--- src/rtl/wr_data_queue.sv ---
`default_nettype none
// ============================================================================
// Module   : wr_data_queue
// Brief    : Shift-register write-data FIFO for the DDR5 data path. Words
//            are stored in arrival order. The head is always entry 0 and
//            advances on the downstream shift enable.
// Revision : 1.0 - initial release
// ============================================================================
module wr_data_queue #(
  parameter int DW     = 64,
  parameter int DEPTH  = 8,
  parameter int AF_LVL = 6
) (
  input  logic                       clk,
  input  logic                       rst,
  input  logic                       i_wr_en,
  input  logic [DW-1:0]              i_wr_data,
  input  logic                       i_sh_en,
  output logic                       o_valid,
  output logic [DW-1:0]              o_rd_data,
  output logic                       o_full,
  output logic                       o_almost_full,
  output logic [$clog2(DEPTH):0]     o_count,
  output logic                       o_overflow
);

  localparam int CW = $clog2(DEPTH) + 1;
  localparam logic [CW-1:0] c_DEPTH  = CW'(DEPTH);
  localparam logic [CW-1:0] c_AF_LVL = CW'(AF_LVL);

  logic [DW-1:0] r_mem [DEPTH];
  logic [DW-1:0] w_mem_nxt [DEPTH];
  logic [CW-1:0] r_count;
  logic [CW-1:0] w_count_nxt;
  logic [CW-1:0] w_wr_idx;
  logic          r_overflow;
  logic          w_valid;
  logic          w_full;
  logic          w_pop;
  logic          w_push;
  logic          w_drop;

  assign w_valid = (r_count != '0);
  assign w_full  = (r_count == c_DEPTH);
  assign w_pop   = w_valid & i_sh_en;
  assign w_push  = i_wr_en & (~w_full | w_pop);
  assign w_drop  = i_wr_en & w_full & ~w_pop;

  // On a simultaneous pop, the incoming word lands one slot lower because the
  // whole array shifts down on the same edge.
  assign w_wr_idx = w_pop ? (r_count - CW'(1)) : r_count;

  // Next entry contents: optional shift down with zero fill, then optional write.
  always_comb begin
    for (int i = 0; i < DEPTH; i++) begin
      w_mem_nxt[i] = r_mem[i];
      if (w_pop) begin
        w_mem_nxt[i] = (i < DEPTH - 1) ? r_mem[(i < DEPTH - 1) ? i + 1 : i] : '0;
      end
      if (w_push && (CW'(i) == w_wr_idx)) begin
        w_mem_nxt[i] = i_wr_data;
      end
    end
  end

  // Next occupancy; push and pop together leave the count unchanged.
  always_comb begin
    w_count_nxt = r_count;
    if (w_push && !w_pop) begin
      w_count_nxt = r_count + CW'(1);
    end else if (w_pop && !w_push) begin
      w_count_nxt = r_count - CW'(1);
    end
  end

  // Entry storage, occupancy and the sticky overflow flag.
  always_ff @(posedge clk) begin
    if (!rst) begin
      for (int i = 0; i < DEPTH; i++) begin
        r_mem[i] <= '0;
      end
      r_count    <= '0;
      r_overflow <= 1'b0;
    end else begin
      for (int i = 0; i < DEPTH; i++) begin
        r_mem[i] <= w_mem_nxt[i];
      end
      r_count <= w_count_nxt;
      if (w_drop) begin
        r_overflow <= 1'b1;
      end
    end
  end

  assign o_valid       = w_valid;
  assign o_rd_data     = r_mem[0];
  assign o_full        = w_full;
  assign o_almost_full = (r_count >= c_AF_LVL);
  assign o_count       = r_count;
  assign o_overflow    = r_overflow;

endmodule
`default_nettype wire

--- config.mk ---
export PLATFORM = ihp-sg13g2
export DESIGN_NAME = wr_data_queue
export DESIGN_NICKNAME = d
export VERILOG_FILES = /design/src/rtl/wr_data_queue.sv
export SDC_FILE = /design/constraint.sdc
export NUM_CORES = 1
export LEC_CHECK = 0
export ABC_AREA = 1
export BUFFER_PORTS_ARGS = -buffer_cell sg13g2_buf_2
export CAP_MARGIN = 20
export CORE_MARGIN = 20
export CORE_UTILIZATION = 34
export CTS_BUF_LIST = sg13g2_buf_8
export DETAILED_ROUTE_END_ITERATION = 7
export PLACE_DENSITY = 0.6
export SYNTH_ARGS = -nofsm -noshare
export SYNTH_HDL_FRONTEND = slang
export SYNTH_SLANG_ARGS = --single-unit
export TNS_END_PERCENT = 30
--- constraint.sdc ---
create_clock -name clk -period 2.5 [get_ports clk]
set_clock_uncertainty 0.05 [all_clocks]
set_input_delay 0.25 -clock clk [delete_from_list [all_inputs] [get_ports clk]]
set_output_delay 0.25 -clock clk [all_outputs]
set_load 0.1 [all_outputs]
**Word level (Yosys, flattened, before mapping)**

Memory sizes are Yosys's and may differ from the RTL's.
Index checks and enable logic that the tools add are counted.

- Word-level logic and storage cells: 73
- Memory bits (writable): 512
- Input port bits: 68
- Register bits after elaboration: 5
- Memories: 1

- Add/subtract/negate cells: 2
- Order comparisons: 1
- Equal/unequal tests: 8
- Muxes and demuxes: 29
- Reduce and logical (&&, ||, !) cells: 15
- Bitwise operators: 15

Memory list:

| memory | words | width | rd ports | clocked after Yosys merged registers in | wr ports | line | source |
|---|---|---|---|---|---|---|---|
| r_mem | 8 | 64 | 8 | 0 | 8 | 31 | `logic [DW-1:0] r_mem [DEPTH];` |

Operator list:

| kind | number |
|---|---|
| two-way mux 64 bit | 24 |
| equality test 3 x 4 -> 1 bit (first input constant) | 4 |
| two-way mux 4 bit | 3 |
| logical AND 1 bit | 10 |
| bitwise OR 1 bit | 9 |
| equality test 2 x 4 -> 1 bit (first input constant) | 2 |
| adder 4 x 1 -> 4 bit (second input constant) | 1 |
| AND 1 bit | 4 |
| equality test 1 x 4 -> 1 bit (first input constant) | 1 |
| equality test 4 bit (second input constant) | 1 |
| >= comparator 4 x 3 -> 1 bit (second input constant) | 1 |
| logical NOT 4 bit | 1 |
| nonzero test 4 bit | 1 |
| subtractor 4 x 1 -> 4 bit (second input constant) | 1 |
| logical NOT 1 bit | 2 |
| two-way mux 1 bit | 2 |
| inverter 1 bit | 2 |
| nonzero test 2 bit | 1 |

**Depth between registers and ports, before layout**

Gate-level depths: netlist (run 1).

- Word-level depth: 8
- Gate-level depth with buffers: 16

**Worst setup path after synthesis (run 1)**

Ideal clock, no wire load.

- Path type: reg-to-reg
- Start: register r_count[1] (netlist: o_count[1])
- End: memory r_mem[6][15] (netlist: r_mem[0][399])
- Arrival time: 1.794 ns
- Path buffers: 6
- Required time: 2.322 ns
- Clock period less this slack: 1.972 ns
- Library setup time: 0.128 ns
- Cell stages (with the launch flop): 17
- Setup slack: 0.528 ns
- Cells stage by stage: dfrbpq_1 > buf_8 > nor2_2 > nand3_1 > buf_4 > nand2_2 > buf_8 > nand2_2 > nand3_1 > nor2b_2 > buf_8 > nand2_2 > buf_16 > buf_16 > nand2_1 > nand2_2 > a21oi_2

RTL lines:

| item | line | source |
|---|---|---|
| start, declared | 33 | `logic [CW-1:0] r_count;` |
| start signal, assigned | 88 | `r_count <= w_count_nxt;` |
| end, declared | 31 |  |

==> results of run 1 <==
power by group through the flow:
stage          logic, mW  clock network (mW)  registers [mW]
3_3_place_gp        6.97                   0            13.1
2_1_floorplan       5.99                   0            13.0
6_report            7.08                5.20            13.0
3_5_place_dp        7.02                   0            13.1
5_1_grt             7.77                5.59            13.0
4_1_cts             7.11                5.28            13.0
state kept, by name, indices dropped and copies added (netlist names):
register    cells
o_count         4
r_mem         512
o_overflow      1
how the worst max path moves through the flow:
stage | start | slack [ps] | to
finish | o_count[0] | 190 | r_mem[0][109]
floorplan | o_count[1] | 530 | r_mem[0][399]
detailed placement | o_count[2] | 120 | r_mem[0][497]
global route | o_count[0] | 7 | r_mem[0][107]
CTS | o_count[2] | 90 | r_mem[0][497]
global placement | o_count[2] | 130 | r_mem[0][493]
cells in the final DEF, fill, tap and decap left out, types with 2 or more instances in the layout:
master         instances
xnor2_1                2
inv_1                 73
buf_8                110
tiehi                517
a21oi_1              162
inv_2                  6
nor2b_2                4
nand2_1              648
nand2_2              785
nor2_1                 6
buf_4                 16
o21ai_1                4
a21oi_2              358
dfrbpq_1             517
nand3_1              970
buf_2                203
buf_1                525
nor2_2                 3
dlygate4sd3_1         66
area by class of cell:
cell class	instances	area [um2]	share of cell area
Clock buffer	98	2310	0.0340
Clock inverter	4	29.0	0.000426
Inverter	76	423	0.00621
Multi-Input combinational cell	2946	28900	0.425
Sequential cell	517	25300	0.372
Tie cell	517	3750	0.0551
Timing Repair Buffer	823	7290	0.107
layer usage:
layer	track usage	part of all wire
Metal5	0	0.00037
Metal2	0.181	0.51
Metal4	0.0000573	0.017
Metal3	0.134	0.47
critical path, cell delays in order, from the launching register on:
cell      delay, ps
dfrbpq_1        260
nor2_2          110
nand3_1         120
buf_1           160
nand3_1          60
nand3_1         250
nor2b_2         220
nand2_2         280
buf_1           270
buf_1           230
nand2_2          60
nand2_2          50
a21oi_2          50
cell families after synthesis:
group,Yosys count,share of synthesized area
compound gates,524,0.109
flops,517,0.410
xor+xnor,2,0.000470
other cells,1,0.000118
buf+inv,527,0.121
simple gates,2420,0.360
timing repair:
item | CTS | global route
setup buffers | 0 | 3
hold buffers | 66 | 0
endpoints found under the hold margin | 67 | 0
endpoints found under the setup margin | 0 | 21
==> results.toml, run 1 <==
[worst_setup_path]
ff2ff_setup_slack_ps = 190
cp.arrival_ps = 2510
reg2regPathDepth = 12
startpoint_type = "flip-flop"
critPathKind = "flip-flop to flip-flop"
worstPathRequired_ps = 2710
r2r-start = "o_count[0]"
rr_endpoint = "r_mem[0][109]"
endpoint_kind = "flip-flop"
critPathMaxFanout = 8

[floorplanning]
num_rows = 112
io_pins = 140
die_w_um = 466
die_h_um = 466
n_tap_cell = 0
dieArea_mm2 = 0.217
start_util = 0.343
coreArea_mm2 = 0.180

[clocking]
clock-sinks = 517
cts_max_level = 4
clockRootBuffer = "buf_8"
cts.clk_slew.worst_paths_ps = 30
clockBufferDepth = 3
cts-buffers-inserted = 83
cts_tree = "built"
clock_latency_ps = 390
cts-resized-gates = 0

[timing]
tightest_slew_ps = 418
rsz0062_at_grt = "no"
drv_fanout = 1
final_max_slew_viol_count = 0
hold_viol_final = 0
fmax_mhz = 434
holdWs_ps = 183
worst_slack_ps = 194
fin_tns_setup_ps = 0
setup_viol = 0
finalCriticalPeriod_ps = 2310
relSlewSlack = 0.833
final.period_utilization = 0.922

[power]
power.density_mw_per_mm2 = 371
vdd_ir_drop_max_v = 0.0218
p_total_mw = 25.3
p_int_mw = 17.5
combPwrFrac = 0.280
p_sw_mw = 7.70
netSwitchingFraction = 0.305
power_frac_seq = 0.514
p_leak_nw = 7290
p_clk_frac = 0.206

[grt]
grt_max_degree = 17
grt-ovfl-total = 0
grt_pass1_wl_mm = 202
grt_pass1_vias = 29500
grt_use_total = 0.0777
antenna_found_initial = 0

[detailed_routing]
viasPerCell = 5.68
via_count = 28300
drc_errors = 0
first_pass_iters = 4
drt_iter0_drc = 1383
wl_metal4_mm = 2.30
drt_wl_total_mm = 131
routed-wl-metal3_mm = 61.9
wl_per_cell_um = 26.4
wl_metal2_mm = 67.2
ant_nets = 0

[place]
place.gp.congestion = 0.475
dp_cells = 4810
port_buffers = 139
dp_hpwl_mm = 102
detailedPlace.worstSlack_ps = 123
dpl_cell_area_mm2 = 0.0646

[synth]
yosys_warnings = 1
ys_types = 23
yosys-top-cells-count = "nand3_1 (970), nand2_2 (785), nand2_1 (648)"
synth-main-ff-cell = "dfrbpq_1"
synth_top_cell_area_share = 0.410
synth_area_mm2 = 0.0618
ys_top_cells_by_area = "dfrbpq_1 (41%), nand3_1 (14%), nand2_2 (14%), a21oi_2 (8.4%), nand2_1 (7.6%)"
yosysTopAreaCell = "dfrbpq_1"
syn_area_per_cell_um2 = 15.5
synth.most_common_cell = "nand3_1"
synth-seq-area-share = 0.410
synthCells = 3991
ys_ff_latch = 517

[cells_and_area]
fin_cells = 4981
design_area_mm2 = 0.0681
num_antenna_cells = 0
fin_util = 0.378
fin_nets = 5032
drive_gt1_frac = 0.299
fill_cells = 11700
areaGrowthSynthToFinish_pct = 10.2

[outcome]
status = "finished, violations left"
violations = "max-fanout violations"

[flow_run]
maxCapViolations = 0

[min_path]
holdPathStages = 4
min_from = "i_sh_en"
hold_end = "o_count[1]"
hold_class = "primary input to flip-flop"
No activity file was read; power rests on OpenSTA's default activity.
==> run 2, diff against run 1 <==
--- a/config.mk
+++ b/config.mk
@@ -13,6 +13,7 @@
 export CTS_BUF_LIST = sg13g2_buf_8
 export DETAILED_ROUTE_END_ITERATION = 7
 export PLACE_DENSITY = 0.6
+export REMOVE_ABC_BUFFERS = 1
 export SYNTH_ARGS = -nofsm -noshare
 export SYNTH_HDL_FRONTEND = slang
 export SYNTH_SLANG_ARGS = --single-unit
==> results.toml, run 2 (same netlist as run 1, synthesis figures left out) <==
[clocking]
post-cts-setup-buffers = 0
cts_max_level = 4
clockBufferDepth = 3
cts_tree = "built"
clock-sinks = 517
clock_latency_ps = 390
cts.clk_slew.worst_paths_ps = 30
cts-buffers-inserted = 83
clockRootBuffer = "buf_8"

[grt]
grt_pass1_vias = 29800
antenna_found_initial = 0
grt_pass1_wl_mm = 207
grt_use_total = 0.0794
grt-ovfl-total = 0
grt_max_degree = 17

[power]
vdd_ir_drop_max_v = 0.0186
p_total_mw = 25.3
p_leak_nw = 7290
power.density_mw_per_mm2 = 372

[timing]
rsz0062_at_grt = "no"
finalCriticalPeriod_ps = 2260
tightest_slew_ps = 569
holdWs_ps = 138
fmax_mhz = 442
hold_viol_final = 0
relSlewSlack = 0.773
worst_slack_ps = 236
setup_viol = 0
drv_fanout = 1
final_max_slew_viol_count = 0
final.period_utilization = 0.905

[floorplanning]
die_h_um = 466
start_util = 0.343
n_tap_cell = 0
die_w_um = 466
dieArea_mm2 = 0.217
num_rows = 112
coreArea_mm2 = 0.180
io_pins = 140

[min_path]
hold_end = "o_overflow"
holdPathStages = 4
hold_class = "primary input to flip-flop"
min_from = "i_sh_en"

[cells_and_area]
drive_gt1_frac = 0.299
fin_nets = 5050
design_area_mm2 = 0.0682
layout_commonest_cell = "nand3_1"
largest_reg_flops = 512
num_antenna_cells = 0
areaGrowthSynthToFinish_pct = 10.4
layout_common_cells = "nand3_1 (970), nand2_2 (785), nand2_1 (648)"
top_register = "r_mem"
fin_cells = 5000

[detailed_routing]
first_pass_iters = 4
wl_metal4_mm = 2.48
drt_wl_total_mm = 134
drc_errors = 0
drt_iter0_drc = 1271
viasPerCell = 5.62
via_count = 28100
ant_nets = 0
routed-wl-metal3_mm = 61.6
wl_per_cell_um = 26.9
wl_metal2_mm = 70.3

[place]
port_buffers = 139
place.gp.congestion = 0.475
detailedPlace.worstSlack_ps = -226
dpl_cell_area_mm2 = 0.0648
dp_cells = 4832
dp_hpwl_mm = 102

[worst_setup_path]
startpoint_type = "flip-flop"
max_stage_delay_ps = 270
worstPathRequired_ps = 2710
rr_endpoint = "r_mem[0][46]"
reg2regPathDepth = 12
path_buf_inv = 7
cp.arrival_ps = 2470
ff2ff_setup_slack_ps = 240
crit_top_cell = "buf_1"
endpoint_kind = "flip-flop"
critPathMaxFanout = 8
crit_chain = "nor2_2 > nand3_1 > nand2_2 > buf_1 > buf_2 > buf_1 > buf_1 > buf_1 > buf_1 > buf_2 > nand3_1 > a21oi_2"
critPathKind = "flip-flop to flip-flop"
r2r-start = "o_count[0]"
crit_family = "buffers and inverters"
cp_slowest_cell = "dfrbpq_1"

[flow_run]
maxCapViolations = 0

[outcome]
violations = "max-fanout violations"
status = "finished, violations left"
## run 2: final cells by class
cell class	instances	area, um2
Tie cell	517	3750
Timing Repair Buffer	841	7410
Inverter	76	425
Clock buffer	97	2290
Multi-Input combinational cell	2946	28900
Clock inverter	6	39.9
Fill cell	11700	112000
Sequential cell	517	25300
## run 2: repair_timing
action	4_1_cts	5_1_grt
hold buffers	66	0
cloned	0	0
endpoints found under the setup margin	121	10
resized for setup	2	2
hold endpoints to repair	67	0
## run 2: how the worst max path moves through the flow
stage                from       endpoint  slack (ps)  cells past startpoint
4_1_cts        o_count[0]   r_mem[0][46]         150                     12
6_report       o_count[0]   r_mem[0][46]         240                     12
5_1_grt        o_count[0]   r_mem[0][52]         0.4                     12
3_5_place_dp   o_count[0]    r_mem[0][5]        -230                     15
2_1_floorplan  o_count[1]  r_mem[0][230]      -11360                      8
3_3_place_gp   o_count[0]   r_mem[0][62]         270                     12
## run 2: stage by stage
stage | utilization | setup TNS [ps]
after detailed placement | 0.359 | -10720
final | 0.378 | 0
after global placement | 0.359 | 0
after global routing | 0.378 | 0
after floorplan | - | -5548090
after CTS | 0.378 | 0
## run 2: power breakdown
part | switching, mW | internal [mW]
logic | 5.13 | 2.03
clock network | 2.33 | 2.86
registers | 0.359 | 12.6
## run 2: worst min-delay path: cells and delay by family
family	cells	cell delay, ps
AO/OA/AOI/OAI	1	50
buffers and inverters	1	110
AND/OR/NAND/NOR	2	130
## run 2: per-layer routing
layer   share of wire  track usage
Metal2           0.52        0.188
Metal3           0.46        0.133
Metal4          0.018     0.000439
Metal5        0.00014            0
==> run 3, diff against run 2 <==
--- a/config.mk
+++ b/config.mk
@@ -8,6 +8,7 @@
 export ABC_AREA = 1
 export BUFFER_PORTS_ARGS = -buffer_cell sg13g2_buf_2
 export CAP_MARGIN = 20
+export CORE_ASPECT_RATIO = 1.5
 export CORE_MARGIN = 20
 export CORE_UTILIZATION = 34
 export CTS_BUF_LIST = sg13g2_buf_8
==> results.toml, run 3 (same netlist as run 1, synthesis figures left out) <==
[floorplanning]
die_h_um = 562
start_util = 0.343
io_pins = 140
die_w_um = 388
n_tap_cell = 0
coreArea_mm2 = 0.180
dieArea_mm2 = 0.218
num_rows = 137

[worst_setup_path]
path_depth = 14
rr_endpoint = "r_mem[0][311]"
path_buf_inv = 5
crit_chain = "nor2_2 > nand3_1 > buf_1 > nand3_1 > nand3_1 > nor2b_2 > buf_1 > nand2_2 > buf_1 > buf_2 > buf_1 > nand2_1 > nand2_2 > a21oi_2"
crit_top_cell = "buf_1"
crit_path_end = "r_mem[0][311]"
ff2ff_setup_slack_ps = 220
critPathKind = "flip-flop to flip-flop"
r2r-start = "o_count[0]"
crit_family = "simple AND/OR/NAND/NOR gates"
worstPathRequired_ps = 2730
endpoint_kind = "flip-flop"
cp_slowest_cell = "dfrbpq_1"
max_stage_delay_ps = 260
reg2regPathDepth = 14
cp.arrival_ps = 2510
cp-startpoint = "o_count[0]"
critPathMaxFanout = 8
startpoint_type = "flip-flop"

[cells_and_area]
fin_cells = 4981
register_area_mm2 = 0.0253
fin_nets = 5034
areaGrowthSynthToFinish_pct = 10.0
largest_reg_flops = 512
top_register = "r_mem"
fill_cells = 11800
layout_common_cells = "nand3_1 (970), nand2_2 (785), nand2_1 (648)"
drive_gt1_frac = 0.294
multi_input_area_mm2 = 0.0289
num_antenna_cells = 0
layout_commonest_cell = "nand3_1"

[timing]
finalCriticalPeriod_ps = 2280
fmax_mhz = 438
rsz0062_at_grt = "no"
relSlewSlack = 0.875
final_max_slew_viol_count = 0
setup_viol = 0
hold_viol_final = 0
worst_slack_ps = 219
final.period_utilization = 0.912
drv_fanout = 1
tightest_slew_ps = 313

[place]
port_buffers = 139
detailedPlace.worstSlack_ps = 123
dp_hpwl_mm = 102
dp_cells = 4815
place.gp.congestion = 0.481

[detailed_routing]
wl_per_cell_um = 27.0
drt_wl_total_mm = 135
viasPerCell = 5.76
ant_nets = 0
first_pass_iters = 5
drt_iter0_drc = 1383
via_count = 28700
drc_errors = 0

[power]
power.density_mw_per_mm2 = 372
p_leak_nw = 7270
vdd_ir_drop_max_v = 0.0101

[outcome]
status = "finished, violations left"
violations = "max-fanout violations"

[clocking]
clockRootBuffer = "buf_8"
cts_tree = "built"
cts_max_level = 4
clock-sinks = 517
cts-buffers-inserted = 82
clock_latency_ps = 400
cts.clk_slew.worst_paths_ps = 40
clockBufferDepth = 3

[grt]
grt_pass1_vias = 29700
grt_max_degree = 17
grt_pass1_wl_mm = 208
antenna_found_initial = 0
grt-ovfl-total = 0
grt_use_total = 0.0795

[min_path]
hold_class = "primary input to flip-flop"

[flow_run]
maxCapViolations = 0
## run 3: cell count changes in the layout (fill, tap and decap cells not counted), moves of 2 or more
cell,change
buf_1,+11
buf_2,-25
buf_4,+2
buf_8,-2
inv_1,-2
## run 3: tightest hold or removal path, delay by kind of cell
| family | cells | cell delay [ps] |
|---|---|---|
| simple gates | 2 | 140 |
| compound gates | 1 | 50 |
| buf+inv | 1 | 110 |
## run 3: worst min-delay path by stage
stage / startpoint / end / slack (ps) / cells past startpoint
global route: i_sh_en / o_overflow / 100 / 4
floorplan: r_mem[0][451] / r_mem[0][451] / 230 / 2
CTS: i_sh_en / o_overflow / 80 / 4
detailed placement: r_mem[0][477] / r_mem[0][477] / 240 / 2
global placement: o_overflow / o_overflow / 240 / 2
finish: i_sh_en / o_overflow / 150 / 4
## run 3: final cells by class
cell class / instances / share of cell area
tie cells: 517 / 0.0552
clock buffers: 97 / 0.0337
clock inverters: 2 / 0.000187
repair buffers: 826 / 0.106
inverters: 76 / 0.00622
multi-input cells: 2946 / 0.426
flip-flops and latches: 517 / 0.373
## run 3: per-stage QoR
step	hold WS, ps	area (um2)	power (mW)	util	setup TNS, ps
final	152	67900	25.3	0.378	0
after global routing	103	67900	26.4	0.378	0
after CTS	83.6	67900	25.4	0.377	0
after detailed placement	245	64500	20.2	0.359	0
after global placement	238	64500	20.1	0.359	0
after floorplan	233	58400	18.3	-	-5548090
## run 3: timing repair
action | 4_1_cts | 5_1_grt
hold buffers | 66 | 0
setup endpoints to repair | 0 | 16
resized for setup | 0 | 0
endpoints found under the hold margin | 67 | 0
setup buffers | 0 | 1
## run 3: power breakdown
group,internal [mW],switching [mW]
registers,12.6,0.363
logic,2.00,5.09
clock network,2.85,2.34
total,17.5,7.80
## run 3: routing by layer
metal	GRT usage	wire length, um
Metal4	0.000924	3630
Metal2	0.198	73100
Metal5	0	17
Metal3	0.126	58000
